File: src/rtl/rc4_decrypt_fsm.sv
// rc4_decrypt_fsm: RC4 keystream generation and decrypt stage.
// Runs after S[0..255] has been built in working RAM. For each message byte k:
// i=i+1; j=j+S[i]; swap S[i],S[j]; f=S[S[i]+S[j]]; plaintext[k]=f^ROM[k].
// Optional build macro PLAINTEXT_CHECK_EN: any plaintext byte outside
// {space, a..z} sets the sticky fail flag and ends the run after that byte.
//
// Bus protocol: every access uses one shared port set. mem_sel_decrypt picks
// the target (01 S RAM, 10 encrypted ROM, 11 decrypted RAM, 00 none).
// A read holds address and select steady for READ_WAIT cycles and latches
// q_decrypt on the last of them. A write is a single cycle with wren_decrypt=1.
// All bus outputs are registered, so they never glitch within a cycle.
module rc4_decrypt_fsm #(
  parameter int MSG_LEN   = 32,
  parameter int READ_WAIT = 2
) (
  input  logic       clk,
  input  logic       reset,
  input  logic       start,
  output logic       busy,
  output logic       done,
  output logic       fail,
  output logic [7:0] address_decrypt,
  output logic [7:0] data_decrypt,
  output logic       wren_decrypt,
  output logic [1:0] mem_sel_decrypt,
  input  logic [7:0] q_decrypt,
  output logic [3:0] state_dbg
);

  typedef enum logic [3:0] {
    IDLE, INC_I, RD_SI, RD_SJ, WR_SI, WR_SJ, RD_F, RD_M, WR_D, DONE
  } state_t;

  localparam logic [4:0] LAST_K = 5'(MSG_LEN - 1);

  state_t     state, state_n;
  logic [7:0] i, i_n, j, j_n;
  logic [4:0] k, k_n;
  logic [7:0] si, si_n, sj, sj_n, f, f_n;
  logic [7:0] wait_cnt, wait_n;
  logic       rd_latch, rd_settle;

  logic       busy_n, done_n, wren_n;
  logic [7:0] addr_n, data_n;
  logic [1:0] sel_n;

`ifdef PLAINTEXT_CHECK_EN
  logic fail_set, fail_clr;

  function automatic logic is_text(input logic [7:0] b);
    return (b == 8'h20) || ((b >= 8'h61) && (b <= 8'h7A));
  endfunction
`endif

  // Read data is valid on the READ_WAIT-th cycle of a read state. RD_SI and
  // RD_SJ stay one extra cycle so j and sj are registered before the next
  // address/data is formed from them.
  assign rd_latch  = (wait_cnt == 8'(READ_WAIT - 1));
  assign rd_settle = (wait_cnt == 8'(READ_WAIT));
  assign state_dbg = state;

  // State and datapath registers.
  always_ff @(posedge clk or posedge reset) begin
    if (reset) begin
      state    <= IDLE;
      i        <= '0;
      j        <= '0;
      k        <= '0;
      si       <= '0;
      sj       <= '0;
      f        <= '0;
      wait_cnt <= '0;
    end else begin
      state    <= state_n;
      i        <= i_n;
      j        <= j_n;
      k        <= k_n;
      si       <= si_n;
      sj       <= sj_n;
      f        <= f_n;
      wait_cnt <= wait_n;
    end
  end

  // Next-state and datapath updates.
  always_comb begin
    state_n = state;
    i_n     = i;
    j_n     = j;
    k_n     = k;
    si_n    = si;
    sj_n    = sj;
    f_n     = f;
    wait_n  = wait_cnt;
`ifdef PLAINTEXT_CHECK_EN
    fail_set = 1'b0;
    fail_clr = 1'b0;
`endif
    case (state)
      IDLE: begin
        if (start) begin
          state_n = INC_I;
          i_n     = '0;
          j_n     = '0;
          k_n     = '0;
`ifdef PLAINTEXT_CHECK_EN
          fail_clr = 1'b1;
`endif
        end
      end
      INC_I: begin
        i_n     = i + 8'd1;
        wait_n  = '0;
        state_n = RD_SI;
      end
      RD_SI: begin
        wait_n = wait_cnt + 8'd1;
        if (rd_latch) si_n = q_decrypt;
        if (rd_settle) begin
          j_n     = j + si;
          wait_n  = '0;
          state_n = RD_SJ;
        end
      end
      RD_SJ: begin
        wait_n = wait_cnt + 8'd1;
        if (rd_latch) sj_n = q_decrypt;
        if (rd_settle) begin
          wait_n  = '0;
          state_n = WR_SI;
        end
      end
      WR_SI: state_n = WR_SJ;
      WR_SJ: begin
        wait_n  = '0;
        state_n = RD_F;
      end
      RD_F: begin
        wait_n = wait_cnt + 8'd1;
        if (rd_latch) begin
          f_n     = q_decrypt;
          wait_n  = '0;
          state_n = RD_M;
        end
      end
      RD_M: begin
        wait_n = wait_cnt + 8'd1;
        if (rd_latch) begin
          wait_n  = '0;
          state_n = WR_D;
        end
      end
      WR_D: begin
        k_n     = k + 5'd1;
        state_n = (k == LAST_K) ? DONE : INC_I;
`ifdef PLAINTEXT_CHECK_EN
        if (!is_text(data_decrypt)) begin
          fail_set = 1'b1;
          state_n  = DONE;
        end
`endif
      end
      DONE:    state_n = IDLE;
      default: state_n = IDLE;
    endcase
  end

  // Bus outputs for the state being entered; registered below (Moore).
  // The plaintext is formed straight from the ROM byte arriving on q_decrypt.
  always_comb begin
    busy_n = 1'b0;
    done_n = 1'b0;
    wren_n = 1'b0;
    addr_n = '0;
    data_n = '0;
    sel_n  = 2'b00;
    case (state_n)
      INC_I: busy_n = 1'b1;
      RD_SI: begin busy_n = 1'b1; sel_n = 2'b01; addr_n = i_n; end
      RD_SJ: begin busy_n = 1'b1; sel_n = 2'b01; addr_n = j_n; end
      WR_SI: begin busy_n = 1'b1; sel_n = 2'b01; addr_n = i_n; data_n = sj_n; wren_n = 1'b1; end
      WR_SJ: begin busy_n = 1'b1; sel_n = 2'b01; addr_n = j_n; data_n = si_n; wren_n = 1'b1; end
      RD_F:  begin busy_n = 1'b1; sel_n = 2'b01; addr_n = si_n + sj_n; end
      RD_M:  begin busy_n = 1'b1; sel_n = 2'b10; addr_n = {3'b000, k_n}; end
      WR_D: begin
        busy_n = 1'b1;
        sel_n  = 2'b11;
        addr_n = {3'b000, k_n};
        data_n = f_n ^ q_decrypt;
        wren_n = 1'b1;
      end
      DONE:    done_n = 1'b1;
      default: ;
    endcase
  end

  // Output registers.
  always_ff @(posedge clk or posedge reset) begin
    if (reset) begin
      busy            <= 1'b0;
      done            <= 1'b0;
      wren_decrypt    <= 1'b0;
      address_decrypt <= '0;
      data_decrypt    <= '0;
      mem_sel_decrypt <= 2'b00;
    end else begin
      busy            <= busy_n;
      done            <= done_n;
      wren_decrypt    <= wren_n;
      address_decrypt <= addr_n;
      data_decrypt    <= data_n;
      mem_sel_decrypt <= sel_n;
    end
  end

`ifdef PLAINTEXT_CHECK_EN
  // Sticky plaintext failure flag, cleared when a new run starts.
  always_ff @(posedge clk or posedge reset) begin
    if (reset)         fail <= 1'b0;
    else if (fail_clr) fail <= 1'b0;
    else if (fail_set) fail <= 1'b1;
  end
`else
  assign fail = 1'b0;
`endif

endmodule

File: config.mk
export PLATFORM = ihp-sg13g2
export DESIGN_NAME = rc4_decrypt_fsm
export DESIGN_NICKNAME = d
export VERILOG_FILES = /design/src/rtl/rc4_decrypt_fsm.sv
export SDC_FILE = /design/constraint.sdc
export NUM_CORES = 1
export LEC_CHECK = 0
export BUFFER_PORTS_ARGS = -buffer_cell sg13g2_buf_2
export CORE_ASPECT_RATIO = 0.5
export CORE_MARGIN = 24
export CORE_UTILIZATION = 50
export DETAILED_ROUTE_END_ITERATION = 10
export PLACE_DENSITY = 0.82
export SKIP_LAST_GASP = 1
export SLEW_MARGIN = 20
export SYNTH_ARGS = -nofsm -noshare
export SYNTH_HDL_FRONTEND = slang
export SYNTH_SLANG_ARGS = --single-unit
File: constraint.sdc
create_clock -name clk -period 6.1 [get_ports clk]
set_clock_uncertainty 0.15 [all_clocks]
set_input_delay 0.61 -clock clk [delete_from_list [all_inputs] [get_ports clk]]
set_output_delay 0.61 -clock clk [all_outputs]
set_load 0.005 [all_outputs]
* After elaboration in Yosys (flattened, before gate mapping)
Index checks and enable logic that the tools add are counted.
Word-level totals: word-level logic and storage cells 80, register bits after elaboration 78
Cells by class: mux-type cells 29, reduce and logical (&&, ||, !) cells 11, bitwise operators 1, add/sub/neg operators 5, equality and inequality tests 20
Operator list (count):
- two-way mux 8 bit | 11
- one-hot mux 8 bit (3 select lines) | 2
- one-hot mux 4 bit (9 select lines) | 1
- == test 4 x 3 -> 1 bit (second input constant) | 8
- one-hot mux 8 bit (2 select lines) | 2
- one-hot mux 8 bit (4 select lines) | 1
- two-way mux 4 bit | 6
- adder 8 x 1 -> 8 bit (second input constant) | 2
- adder 8 bit | 2
- == test 4 x 2 -> 1 bit (second input constant) | 4
- == test 4 bit (second input constant) | 3
- OR reduction 2 bit | 6
- one-hot mux 5 bit (2 select lines) | 1
- == test 4 x 1 -> 1 bit (second input constant) | 2
- == test 8 x 1 -> 1 bit (second input constant) | 1
- == test 8 x 2 -> 1 bit (second input constant) | 1
- OR reduction 8 bit | 1
- XOR 8 bit | 1
- one-hot mux 2 bit (3 select lines) | 1
- adder 5 x 1 -> 5 bit (second input constant) | 1
- == test 5 bit (second input constant) | 1
- two-way mux 5 bit | 1
- OR reduction 5 bit | 1
- logical NOT 4 bit | 1
- other kinds (3) | 5

* Depth between registers and ports, before layout
Gate-level depths: netlist (run 1).
word-level depth 6, gate-level depth with buffers 13, mapped depth without buffers 10

* Worst setup path before layout (run 1)
OpenSTA, ideal clock, no wires.
kind input -> register, start input port q_decrypt[3], end register address_decrypt[7], cell stages on the path 10, data required time 5.825 ns, path buffers 1, arrival 1.810 ns, setup slack 4.015 ns, cells stage by stage buf_1 -> xor2_1 -> nor4_1 -> nor4_1 -> a221oi_1 -> a221oi_1 -> a221oi_1 -> nor4_2 -> xnor2_1 -> o21ai_1
Between the ends: word-level cells in the longest chain between the ends 4, elaborated cells between the ends (all ways) 6, those cells by class add/sub (1); mux (5)
Ends and longest elaborated chain:
- from (decl) | RTL line 26 | input logic [7:0] q_decrypt,
- two-way mux 8 bit (on tied branches) | RTL line 118, 127
- two-way mux 8 bit | RTL line 99 | case (state)
- adder 8 bit * | RTL line 183 | RD_F: begin busy_n = 1'b1; sel_n = 2'b01; addr_n = si_n + sj_n; end
- one-hot mux 8 bit (4 select lines) * | RTL line 177 | case (state_n)
- net addr_n[7] | RTL line 44 | logic [7:0] addr_n, data_n;
- to (signal assigned) | RTL line 210 | address_decrypt <= addr_n;
- to (decl) | RTL line 22 | output logic [7:0] address_decrypt,
Mark *: on every way through the listed nets, which the timed path passes. The rest lies on a longest branch. A chain may end at the register's enable or synchronous reset.

* Worst setup path in the final report (run 1)
start register wait_cnt[0], end register address_decrypt[7]
Between the ends: word-level cells in the longest chain between the ends 6, elaborated cells between the ends (all ways) 25, those cells by class add/sub (1); eq/ne (9); mux (12); reduce/logical (3)
Ends and longest elaborated chain:
- from (decl) | RTL line 40 | logic [7:0] wait_cnt, wait_n;
- from (signal assigned) | RTL line 81 | wait_cnt <= wait_n;
- parallel branches: the longest is 5 deep, another holds adder 8 bit
- one-hot mux 8 bit (4 select lines) * | RTL line 177
- net addr_n[7] | RTL line 44
Mark *: on every way through the listed nets, which the timed path passes.

==> load_flow_metrics.sql, run 1 <==
INSERT INTO impl_metrics (metric_group, metric, value, unit) VALUES
('outcome', 'run_status', 'complete, but fails checks', ''),
('outcome', 'violations', 'fanout limit', ''),
('critical_path', 'critical_path_arrival', '2.45', 'ns'),
('yosys', 'share_of_the_synthesized_area_in_compound_gates_ao_oa_aoi_oai', '16.1', '%'),
('global_route', 'grt-busiest-layer', 'Metal2', ''),
('sta', 'report.final.slew_viol_count', '0', ''),
('die', 'die_height', '138', 'um'),
('detailed_routing', 'vias', '3626', ''),
('clock_tree', 'cell_chosen_for_the_clock_root', 'sg13g2_buf_8', ''),
('final_layout', 'nets', '555', ''),
('placement', 'post_dp_hpwl', '11.5', 'mm'),
('sta', 'finalCriticalPeriod', '2.44', 'ns'),
('yosys', 'synthesized_flop_and_latch_total', '78', ''),
('detailed_routing', 'routed-wl-metal3', '7.27', 'mm'),
('sta', 'drv_fanout', '1', ''),
('final_layout', 'finalCoreUtilization', '57.6', '%'),
('yosys', 'post_synth_mux_area_share', '4.49', '%'),
('yosys', 'yosys-top-cells-count', '78 x sg13g2_dfrbpq_1, 59 x sg13g2_o21ai_1, 42 x sg13g2_nand2_1', ''),
('power_and_ir_drop', 'power_density', '253', 'nW/um2'),
('clock_tree', 'htree_num_levels', '4', ''),
('final_layout', 'drive_above_1_share', '10.5', '%'),
('clock_tree', 'ctsLongestPathBuffers', '2', ''),
('clock_tree', 'numCtsBuffers', '17', ''),
('sta', 'fmax', '0.410', 'GHz'),
('global_route', 'grt.metal3_usage', '11.5', '%'),
('yosys', 'synth-xor-area-share', '6.65', '%'),
('yosys', 'ys_seq_area_share', '47.3', '%'),
('placement', 'buffer_ports.inserted', '35', ''),
('global_route', 'antenna_violations_before_repair', '0', ''),
('critical_path', 'worst-endpoint-required', '6.11', 'ns'),
('clock_tree', 'tritoncts_num_sinks', '78', ''),
('detailed_routing', 'detail_route.iter0.violations', '259', ''),
('yosys', 'ys_dominant_reg_cell', 'sg13g2_dfrbpq_1', ''),
('run', 'timing.max_cap.violations', '0', ''),
('clock_tree', 'tritoncts_clock_tree', 'built', ''),
('yosys', 'synthDistinctLibCells', '34', ''),
('sta', 'timing_hold_violations_final', '0', ''),
('detailed_routing', 'detail_route.vias_per_cell', '6.67', ''),
('sta', 'fin_crit_sh', '40.0', '%'),
('sta', 'setup_repair_after_global_routing_missed_its_margin', 'false', ''),
('die', 'design.core.area', '15600', 'um2'),
('detailed_routing', 'detailroute.wirelength.metal4', '522', 'um'),
('sta', 'holdWs', '0.171', 'ns'),
('final_layout', 'n_antenna_cell', '0', ''),
('clock_tree', 'clk-insertion-delay-late', '0.30', 'ns'),
('sta', 'worst_slew_margin_rel', '82.4', '%'),
('global_route', 'pin_count_of_the_biggest_net_entering_global_routing', '17', ''),
('global_route', 'grt.overflow.total', '0', ''),
('critical_path', 'setup.worst_path.start_class', 'register', ''),
('die', 'design.die.area', '31400', 'um2'),
('global_route', 'grt.metal2_usage', '14.4', '%'),
('yosys', 'synth_top_area_share', '47.3', '%'),
('detailed_routing', 'drt_drc_violations_left', '0', ''),
('critical_path', 'critical_path.max_fanout', '8', ''),
('die', 'ioPinCount', '37', ''),
('critical_path', 'r2r_end', 'address_decrypt[7]', ''),
('yosys', 'ys.warnings.count', '1', ''),
('placement', 'place.gp.congestion', '0.485', ''),
('critical_path', 'reg2regPathDepth', '11', ''),
('detailed_routing', 'drt_pass1_iterations', '5', ''),
('yosys', 'synth_cells', '503', ''),
('critical_path', 'r2r_setup_slack', '3.66', 'ns'),
('critical_path', 'type_of_element_capturing_the_critical_path', 'register', ''),
('global_route', 'number_of_global_route_vias_before_repair', '3683', ''),
('global_route', 'first_pass_grt_wire_length', '23.5', 'mm'),
('global_route', 'overall_fraction_of_global_route_tracks_in_use', '6.45', '%'),
('die', 'start_util', '51.8', '%'),
('yosys', 'synth.cell_area', '8080', 'um2'),
('yosys', 'synth.avg_cell_area', '16.1', 'um2'),
('sta', 'tightest_slew', '0.441', 'ns'),
('die', 'tapCellCount', '0', '');
layout make-up:
class                      instances  area (um2)
multi-input combinational        360        3760
inverter                          22         120
sequential                        78        3820
timing repair buffer              64         528
tie                                1        7.26
clock buffer                      17         749
fill                             805        6610
clock inverter                     2        10.9
per-layer routing:
layer | up-vias | part of all wire (%)
Metal1 | 1877 | -
Metal2 | 1655 | 47
Metal3 | 94 | 50
Metal4 | 0 | 3.6
Metal5 | - | 0
worst max-delay path, stage by stage, from the launching register on:
cell and delay [ns]:
sg13g2_dfrbpq_1 0.22, sg13g2_nor2b_1 0.21, sg13g2_nand4_1 0.18, sg13g2_nor2_1 0.18, sg13g2_buf_1 0.23, sg13g2_a221oi_1 0.16
sg13g2_or4_1 0.24, sg13g2_a221oi_1 0.28, sg13g2_a221oi_1 0.12, sg13g2_nor4_2 0.17, sg13g2_xnor2_1 0.10, sg13g2_o21ai_1 0.08
how the worst max path moves through the flow:
stage           startpoint                 end  slack [ns]  cells after the start
2_1_floorplan        reset  address_decrypt[0]        3.78                      1
3_3_place_gp   wait_cnt[5]  address_decrypt[7]        3.77                     11
5_1_grt        wait_cnt[4]  address_decrypt[7]        3.47                     10
4_1_cts        wait_cnt[5]  address_decrypt[7]        3.69                     11
6_report       wait_cnt[0]  address_decrypt[7]        3.66                     11
3_5_place_dp   wait_cnt[5]  address_decrypt[7]        3.70                     11
power breakdown:
| group | internal [mW] | switching [mW] | total (mW) |
|---|---|---|---|
| clock | 0.393 | 0.163 | 0.556 |
| sequential | 0.919 | 0.0764 | 0.995 |
| combinational | 0.300 | 0.425 | 0.725 |
flip-flops by register name, summed over array words and instances (netlist names), 8 cells and up:
register         cells
data_decrypt         8
sj                   8
j                    8
si                   8
wait_cnt             8
address_decrypt      8
i                    8
f                    8
kinds of logic after synthesis:
kind of cell	Yosys count
xor+xnor	37
buf+inv	64
mux	20
other cells	1
simple gates	176
flops	78
compound gates	127
stage by stage:
stage / cell area (um2) / instances / power [mW] / setup slack [ns]
floorplan: 8080 / 503 / 1.56 / 3.78
global placement: 8240 / 525 / 1.70 / 3.77
detailed placement: 8240 / 525 / 1.72 / 3.70
CTS: 9000 / 544 / 2.28 / 3.69
global route: 9000 / 544 / 2.40 / 3.47
finish: 9000 / 544 / 2.28 / 3.66
cell usage in the layout (no fill, tap or decap), drive strengths merged, types with 15 or more instances in the layout:
| master | netlist | layout |
|---|---|---|
| a21oi | 29 | 29 |
| a221oi | 16 | 16 |
| and2 | 17 | 17 |
| buf | 42 | 81 |
| dfrbpq | 78 | 78 |
| inv | 22 | 24 |
| mux2 | 20 | 20 |
| nand2 | 42 | 42 |
| nor2 | 39 | 39 |
| nor3 | 15 | 15 |
| o21ai | 59 | 59 |
| xnor2 | 29 | 29 |
No activity file was read; power rests on OpenSTA's default activity.
==> run 2: changes to the inputs <==
--- a/config.mk
+++ b/config.mk
@@ -5,12 +5,13 @@
 export SDC_FILE = /design/constraint.sdc
 export NUM_CORES = 1
 export LEC_CHECK = 0
+export ABC_AREA = 1
 export BUFFER_PORTS_ARGS = -buffer_cell sg13g2_buf_2
 export CORE_ASPECT_RATIO = 0.5
 export CORE_MARGIN = 24
 export CORE_UTILIZATION = 50
 export DETAILED_ROUTE_END_ITERATION = 10
-export PLACE_DENSITY = 0.82
+export PLACE_DENSITY = 0.85
 export SKIP_LAST_GASP = 1
 export SLEW_MARGIN = 20
 export SYNTH_ARGS = -nofsm -noshare
==> constraint.sdc (replaced) <==
create_clock -name clk -period 2.05 [get_ports clk]
set_clock_uncertainty 0.15 [all_clocks]
set_input_delay 0.205 -clock clk [delete_from_list [all_inputs] [get_ports clk]]
set_output_delay 0.205 -clock clk [all_outputs]
set_load 0.005 [all_outputs]
==> run 2 against run 1 <==
The run ends with fanout limit, setup timing unresolved. First-iteration DRC count grew 27%. Synthesized cell count grew 3.8%. Synthesized area shrank 7.9%. Final cell count grew 16%. Largest power group unchanged. Combinational power grew to 2.9 times the previous value.
==> load_flow_metrics.sql, run 2 <==
INSERT INTO impl_metrics (metric_group, metric, value, unit) VALUES
('global_route', 'first_pass_grt_wire_length', '23.3', 'mm'),
('critical_path', 'critical_path.max_fanout', '7', ''),
('global_route', 'overall_fraction_of_global_route_tracks_in_use', '7.01', '%'),
('power_and_ir_drop', 'cellLeakagePower', '402', 'nW'),
('outcome', 'violations', 'fanout limit, setup timing', ''),
('global_route', 'number_of_global_route_vias_before_repair', '3730', ''),
('yosys', 'ys.warnings.count', '1', ''),
('final_layout', 'nets', '644', ''),
('detailed_routing', 'detail_route.iter0.violations', '330', ''),
('sta', 'report.final.slew_viol_count', '0', ''),
('final_layout', 'layout.cells.most_common', 'sg13g2_nand2_1', ''),
('final_layout', 'commonest_non_fill_non_tap_cells_in_the_layout', '108 x sg13g2_nand2_1, 78 x sg13g2_inv_1, 73 x sg13g2_dfrbpq_1', ''),
('detailed_routing', 'antenna_violating_nets_post_route', '0', ''),
('critical_path', 'setup.worst_path.start_class', 'register', ''),
('die', 'design.core.area', '14300', 'um2'),
('power_and_ir_drop', 'power_density', '745', 'nW/um2'),
('clock_tree', 'tritoncts_num_sinks', '78', ''),
('sta', 'tightest_slew', '0.269', 'ns'),
('sta', 'timing_hold_violations_final', '0', ''),
('placement', 'place.gp.congestion', '0.483', ''),
('critical_path', 'type_of_element_capturing_the_critical_path', 'register', ''),
('sta', 'fmax', '0.483', 'GHz'),
('global_route', 'grt.overflow.total', '0', ''),
('final_layout', 'area_growth', '21.5', '%'),
('critical_path', 'worst-endpoint-required', '2.08', 'ns'),
('die', 'tapCellCount', '0', ''),
('clock_tree', 'tritoncts_clock_tree', 'built', ''),
('outcome', 'run_status', 'complete, but fails checks', ''),
('sta', 'drv_fanout', '1', ''),
('yosys', 'dominant_cell_by_count_in_the_synthesized_netlist', 'sg13g2_nand2_1', ''),
('clock_tree', 'path_clk_slew', '0.03', 'ns'),
('critical_path', 'crit_path_cell_trace', 'nor2_2 -> nand2_2 -> nor3_2 -> buf_8 -> nand2_2 -> nand2_2 -> inv_1 -> nor2_2 -> nand2_2 -> a21oi_2 -> nand2_2 -> nand3_1 -> nand2_2 -> nand2_2 -> nand2_2 -> nand2_2 -> nand2_2 -> nand2_2 -> nand2_2 -> nand2_2 -> nand3_1 -> nand2_1', ''),
('critical_path', 'path_common_cell', 'sg13g2_nand2_2', ''),
('critical_path', 'worst-setup-path-type', 'reg2reg', ''),
('sta', 'setup_viol_count_final', '1', ''),
('critical_path', 'crit_path_max_incr_delay', '0.19', 'ns'),
('clock_tree', 'clk-insertion-delay-late', '0.30', 'ns'),
('final_layout', 'n_antenna_cell', '0', ''),
('yosys', 'yosys-top-cells-count', '116 x sg13g2_nand2_1, 78 x sg13g2_dfrbpq_1, 77 x sg13g2_inv_1', ''),
('clock_tree', 'numCtsBuffers', '17', ''),
('yosys', 'syn-num-nets', '533', ''),
('clock_tree', 'htree_num_levels', '4', ''),
('yosys', 'synthesized_flop_and_latch_total', '78', ''),
('sta', 'fin_crit_sh', '101', '%'),
('yosys', 'synth.area.top_cells', 'sg13g2_dfrbpq_1 51%, sg13g2_nand2_1 11%, sg13g2_nor2_1 5.7%, sg13g2_inv_1 5.6%, sg13g2_o21ai_1 5.5%', ''),
('critical_path', 'worst_path_dominant_cell_family', 'simple AND/OR/NAND/NOR gates', ''),
('yosys', 'synth.cell_area', '7440', 'um2'),
('die', 'chipWidth', '221', 'um'),
('global_route', 'antenna_violations_before_repair', '0', ''),
('die', 'core.rowCount', '22', ''),
('sta', 'worst_slew_margin_rel', '89.3', '%'),
('die', 'die_height', '134', 'um'),
('yosys', 'ys_seq_area_share', '51.3', '%'),
('die', 'design.die.area', '29600', 'um2'),
('detailed_routing', 'vias', '3890', ''),
('detailed_routing', 'detail_route.vias_per_cell', '6.15', ''),
('critical_path', 'critical_path_buf_inv_count', '2', ''),
('global_route', 'pin_count_of_the_biggest_net_entering_global_routing', '17', ''),
('yosys', 'synthDistinctLibCells', '28', ''),
('sta', 'final_critical_path_setup_slack', '-0.0200', 'ns'),
('hold_path', 'min_path_type', 'in2reg', ''),
('yosys', 'ys_dominant_reg_cell', 'sg13g2_dfrbpq_1', ''),
('die', 'ioPinCount', '37', ''),
('critical_path', 'critical_path_arrival', '2.10', 'ns'),
('detailed_routing', 'totalWireLength', '15.3', 'mm'),
('placement', 'post_dp_hpwl', '11.5', 'mm'),
('final_layout', 'finalCoreUtilization', '63.1', '%'),
('placement', 'buffer_ports.inserted', '35', ''),
('yosys', 'synth_cells', '522', ''),
('clock_tree', 'ctsLongestPathBuffers', '2', ''),
('yosys', 'synth.avg_cell_area', '14.3', 'um2'),
('yosys', 'synth_area_leader_cell', 'sg13g2_dfrbpq_1', ''),
('power_and_ir_drop', 'vdd_drop_max', '16.5', 'mV'),
('detailed_routing', 'drt_pass1_iterations', '4', ''),
('sta', 'holdWs', '0.0215', 'ns'),
('sta', 'finalCriticalPeriod', '2.07', 'ns'),
('clock_tree', 'cell_chosen_for_the_clock_root', 'sg13g2_buf_8', ''),
('sta', 'setup_repair_after_global_routing_missed_its_margin', 'true', ''),
('detailed_routing', 'routedWlPerCell', '24.2', 'um'),
('die', 'start_util', '51.9', '%'),
('final_layout', 'drive_above_1_share', '16.0', '%'),
('yosys', 'synth_top_area_share', '51.3', '%'),
('critical_path', 'worst_path_max_delay_cell', 'sg13g2_dfrbpq_2', ''),
('detailed_routing', 'drt_drc_violations_left', '0', ''),
('run', 'timing.max_cap.violations', '0', '');
==> run 2: changes by cell type after synthesis, moves of 8 or more <==
| cell | previous run | this run |
|---|---|---|
| sg13g2_mux2_1 | 20 | 0 |
| sg13g2_or2_1 | 10 | 0 |
| sg13g2_nand2_1 | 42 | 116 |
| sg13g2_o21ai_1 | 59 | 45 |
| sg13g2_inv_1 | 22 | 77 |
| sg13g2_a221oi_1 | 16 | 0 |
| sg13g2_buf_1 | 35 | 2 |
| sg13g2_nand3_1 | 13 | 29 |
| sg13g2_nor2_1 | 38 | 58 |
| sg13g2_xnor2_1 | 29 | 2 |
| sg13g2_and2_1 | 17 | 2 |
| sg13g2_nand2_2 | 0 | 14 |
| sg13g2_a21o_1 | 10 | 2 |
==> run 2: cell type report <==
class | count | area, um2
multi-input combinational | 353 | 3110
tie | 1 | 7.26
clock buffer | 17 | 749
clock inverter | 2 | 10.9
sequential | 78 | 3830
inverter | 82 | 468
timing repair buffer | 100 | 871
fill | 688 | 5290
==> run 2: final timing paths <==
| check | startpoint | endpoint | slack [ns] | depth (start not counted) |
|---|---|---|---|---|
| setup / recovery | wait_cnt[3] | address_decrypt[7] | -0.02 | 22 |
| hold / removal | q_decrypt[4] | data_decrypt[4] | 0.02 | 4 |
| min in group asynchronous | reset | sj[0] | 0.31 | 3 |
| setup reg to reg | wait_cnt[3] | address_decrypt[7] | -0.02 | 22 |
| max in group asynchronous | reset | wait_cnt[3] | 1.03 | 4 |
| hold reg to reg | wait_cnt[5] | wait_cnt[5] | 0.15 | 2 |
==> run 2: kinds of logic after synthesis <==
kind of cell	count (synthesis)	synth area share, %
DFF	78	51.3
buffers and inverters	90	7.41
xor gates and xnor gates	12	2.34
AOI/OAI and AO/OA	85	10.8
and+or+nand+nor	256	28.0
other	1	0.0975
==> run 2: power breakdown <==
part           switching, mW  total, mW  internal, mW
logic                   1.35       2.13         0.787
registers              0.190       2.95          2.76
clock network          0.483       1.65          1.17
total                   2.02       6.74          4.72
==> run 2: what timing repair did <==
action,CTS,global route
setup buffers,2,19
resized for setup,6,15
hold buffers,5,1
endpoints found under the hold margin,5,1
endpoints found under the setup margin,2,7
pin swaps,2,15
==> run 2: routing by layer <==
metal | GRT usage (%) | vias to the layer above | wire [um]
Metal1 | - | 1948 | -
Metal5 | 0 | - | 0
Metal2 | 17.0 | 1794 | 7670
Metal4 | 0.290 | 0 | 881
Metal3 | 11.4 | 148 | 6800
==> run 2: per-stage QoR <==
stage | TNS (ns) | area (um2) | power, mW | worst slack [ns] | instances
global placement | 0 | 7960 | 4.71 | 0.116 | 587
global route | -0.360 | 9040 | 7.08 | -0.123 | 633
finish | -0.0200 | 9040 | 6.74 | -0.0200 | 633
detailed placement | -0.106 | 7960 | 4.82 | -0.0663 | 587
floorplan | 0 | 7440 | 4.22 | 0.133 | 522
CTS | 0 | 8850 | 6.54 | 0.000130 | 613
==> run 2: worst reg2reg max path, stage by stage (launching register included) <==
cell and delay [ns]:
sg13g2_dfrbpq_2 0.19, sg13g2_nor2_2 0.07, sg13g2_nand2_2 0.08, sg13g2_nor3_2 0.17, sg13g2_buf_8 0.14, sg13g2_nand2_2 0.09
sg13g2_nand2_2 0.04, sg13g2_inv_1 0.04, sg13g2_nor2_2 0.09, sg13g2_nand2_2 0.09, sg13g2_a21oi_2 0.12, sg13g2_nand2_2 0.08
sg13g2_nand3_1 0.07, sg13g2_nand2_2 0.08, sg13g2_nand2_2 0.04, sg13g2_nand2_2 0.06, sg13g2_nand2_2 0.04, sg13g2_nand2_2 0.06
sg13g2_nand2_2 0.05, sg13g2_nand2_2 0.05, sg13g2_nand2_2 0.03, sg13g2_nand3_1 0.07, sg13g2_nand2_1 0.04
==> run 3: changes to the inputs <==
--- a/config.mk
+++ b/config.mk
@@ -12,6 +12,7 @@
 export CORE_UTILIZATION = 50
 export DETAILED_ROUTE_END_ITERATION = 10
 export PLACE_DENSITY = 0.85
+export SETUP_SLACK_MARGIN = 0.5
 export SKIP_LAST_GASP = 1
 export SLEW_MARGIN = 20
 export SYNTH_ARGS = -nofsm -noshare
==> run 3 against run 2 <==
Critical endpoint unchanged. Count of clock-buffer cells in the layout up 13. Design area grew 12%. Non-clock buffer count increased by 91. Clock power rose by 9%. The run still ends with fanout limit, setup timing unresolved.
==> load_flow_metrics.sql, run 3 (synthesis results as in run 2) <==
INSERT INTO impl_metrics (metric_group, metric, value, unit) VALUES
('power_and_ir_drop', 'cellInternalPower', '5.11', 'mW'),
('power_and_ir_drop', 'power.share.sequential', '39.0', '%'),
('run', 'timing.max_cap.violations', '0', ''),
('sta', 'report.final.slew_viol_count', '0', ''),
('die', 'tapCellCount', '0', ''),
('placement', 'post_dp_hpwl', '11.4', 'mm'),
('power_and_ir_drop', 'power.share.switching', '33.9', '%'),
('global_route', 'number_of_global_route_vias_before_repair', '4377', ''),
('critical_path', 'critical_path_arrival', '2.40', 'ns'),
('placement', 'buffer_ports.inserted', '35', ''),
('global_route', 'antenna_violations_before_repair', '0', ''),
('clock_tree', 'path_clk_slew', '0.03', 'ns'),
('power_and_ir_drop', 'clkPwrFrac', '23.3', '%'),
('power_and_ir_drop', 'cellLeakagePower', '368', 'nW'),
('final_layout', 'area_growth', '36.1', '%'),
('critical_path', 'setup.worst_path.start_class', 'register', ''),
('power_and_ir_drop', 'comb_power_share', '37.8', '%'),
('global_route', 'pin_count_of_the_biggest_net_entering_global_routing', '17', ''),
('sta', 'tightest_slew', '0.319', 'ns'),
('placement', 'place.gp.congestion', '0.487', ''),
('final_layout', 'nets', '735', ''),
('sta', 'fmax', '0.421', 'GHz'),
('sta', 'drv_fanout', '1', ''),
('clock_tree', 'cell_chosen_for_the_clock_root', 'sg13g2_buf_8', ''),
('power_and_ir_drop', 'power.total', '7.73', 'mW'),
('critical_path', 'worst-setup-path-type', 'reg2reg', ''),
('hold_path', 'min_path_type', 'in2reg', ''),
('die', 'start_util', '51.9', '%'),
('die', 'design.die.area', '29600', 'um2'),
('detailed_routing', 'drt_drc_violations_left', '0', ''),
('clock_tree', 'htree_num_levels', '4', ''),
('clock_tree', 'tritoncts_num_sinks', '78', ''),
('die', 'design.core.area', '14300', 'um2'),
('final_layout', 'finalCoreUtilization', '70.7', '%'),
('clock_tree', 'ctsLongestPathBuffers', '2', ''),
('critical_path', 'type_of_element_capturing_the_critical_path', 'register', ''),
('final_layout', 'drive_above_1_share', '25.2', '%'),
('final_layout', 'instances_no_fill', '737', ''),
('final_layout', 'post-route-cell-area', '10100', 'um2'),
('global_route', 'overall_fraction_of_global_route_tracks_in_use', '8.85', '%'),
('die', 'chipWidth', '221', 'um'),
('detailed_routing', 'totalWireLength', '22.2', 'mm'),
('critical_path', 'worst-endpoint-required', '2.07', 'ns'),
('placement', 'dpl.cell_count', '584', ''),
('sta', 'setup_repair_after_global_routing_missed_its_margin', 'true', ''),
('placement', 'placed_area', '7950', 'um2'),
('power_and_ir_drop', 'switchingPower', '2.62', 'mW'),
('final_layout', 'n_antenna_cell', '0', ''),
('detailed_routing', 'antenna_violating_nets_post_route', '0', ''),
('detailed_routing', 'drt_pass1_iterations', '5', ''),
('sta', 'final_critical_path_setup_slack', '-0.326', 'ns'),
('detailed_routing', 'routedWlPerCell', '30.2', 'um'),
('sta', 'setup_viol_count_final', '6', ''),
('outcome', 'violations', 'fanout limit, setup timing', ''),
('global_route', 'first_pass_grt_wire_length', '29.7', 'mm'),
('placement', 'dp_slack', '0.0332', 'ns'),
('final_layout', 'fillCellCount', '527', ''),
('sta', 'finalCriticalPeriod', '2.38', 'ns'),
('die', 'core.rowCount', '22', ''),
('detailed_routing', 'detail_route.iter0.violations', '719', ''),
('global_route', 'grt.overflow.total', '0', ''),
('clock_tree', 'numCtsBuffers', '17', ''),
('final_layout', 'layout.cells.most_common', 'sg13g2_buf_1', ''),
('die', 'die_height', '134', 'um'),
('sta', 'timing_hold_violations_final', '0', ''),
('detailed_routing', 'vias', '4964', ''),
('power_and_ir_drop', 'power_density', '763', 'nW/um2'),
('clock_tree', 'tritoncts_clock_tree', 'built', ''),
('sta', 'worst_slew_margin_rel', '87.3', '%'),
('power_and_ir_drop', 'vdd_drop_max', '21.4', 'mV'),
('outcome', 'run_status', 'complete, but fails checks', ''),
('die', 'ioPinCount', '37', ''),
('final_layout', 'commonest_non_fill_non_tap_cells_in_the_layout', '135 x sg13g2_buf_1, 88 x sg13g2_nand2_1, 67 x sg13g2_inv_1', ''),
('critical_path', 'critical_path.max_fanout', '6', ''),
('clock_tree', 'clk-insertion-delay-late', '0.30', 'ns'),
('detailed_routing', 'detail_route.vias_per_cell', '6.74', ''),
('sta', 'fin_crit_sh', '116', '%');
run 3: changes by cell type in the layout (fill, tap and decap cells not counted), sizes merged:
| cell | delta |
|---|---|
| buf | +103 |
| dlygate4sd3 | +1 |
run 3: metal layers:
metal	wire length, um	global-route usage [%]	vias to the layer above
Metal2	9770	21.9	2235
Metal4	3510	1.27	34
Metal3	8720	13.4	549
Metal5	246	0	-
Metal1	-	-	2146
run 3: repair_timing:
| item | 4_1_cts | 5_1_grt |
|---|---|---|
| hold buffers | 6 | 1 |
| endpoints found under the setup margin | 25 | 42 |
| pin swaps | 21 | 24 |
| gates resized for setup | 47 | 57 |
| setup buffers | 93 | 21 |
| cloned | 0 | 0 |
| hold endpoints to repair | 7 | 1 |
run 3: area by class of cell:
class	instances	area (um2)	share of cell area (%)
sequential	78	3840	37.9
multi-input combinational	353	3280	32.4
clock buffer	30	844	8.33
clock inverter	2	10.9	0.107
tie	1	7.26	0.0717
inverter	82	499	4.93
timing repair buffer	191	1640	16.2
run 3: final timing paths:
kind | start | to | slack (ns) | cells past startpoint
worst max-delay path | state_dbg[3] | address_decrypt[7] | -0.33 | 20
worst min-delay path | q_decrypt[0] | si[0] | 0.02 | 3
worst max register to register | state_dbg[3] | address_decrypt[7] | -0.33 | 20
worst min register to register | f[7] | f[7] | 0.18 | 2
max in group asynchronous | reset | k[2] | 0.77 | 5
min in group asynchronous | reset | sj[2] | 0.39 | 3
run 3: power groups by stage:
stage | combinational (mW) | clock (mW) | sequential [mW]
final | 2.92 | 1.80 | 3.01
after global routing | 3.09 | 1.87 | 3.03
after CTS | 2.35 | 1.78 | 2.96
after detailed placement | 1.83 | 0 | 2.96
after global placement | 1.76 | 0 | 2.95
after floorplan | 1.33 | 0 | 2.90
run 3: critical path, cell delays in order, from the launching register on:
cell and delay [ns]:
sg13g2_dfrbpq_2 0.22, sg13g2_nor2_2 0.11, sg13g2_inv_2 0.05, sg13g2_nor2_2 0.09, sg13g2_nand2_2 0.13, sg13g2_inv_8 0.05
sg13g2_buf_1 0.17, sg13g2_a22oi_1 0.19, sg13g2_inv_2 0.07, sg13g2_nand2_2 0.08, sg13g2_nand2_2 0.07, sg13g2_nand3_1 0.17
sg13g2_nand2_2 0.11, sg13g2_nand2_2 0.06, sg13g2_nand2_2 0.06, sg13g2_nand2_2 0.07, sg13g2_nand2_2 0.06, sg13g2_nand2_2 0.09
sg13g2_nand3_1 0.06, sg13g2_nand3_1 0.12, sg13g2_nand2_1 0.07
run 3: stage by stage:
stage                     hold slack, ns  TNS (ns)
after floorplan                    0.124         0
after global placement             0.147         0
after detailed placement           0.153         0
after CTS                       -0.00233         0
after global routing              0.0169     -1.71
final                             0.0230     -1.16
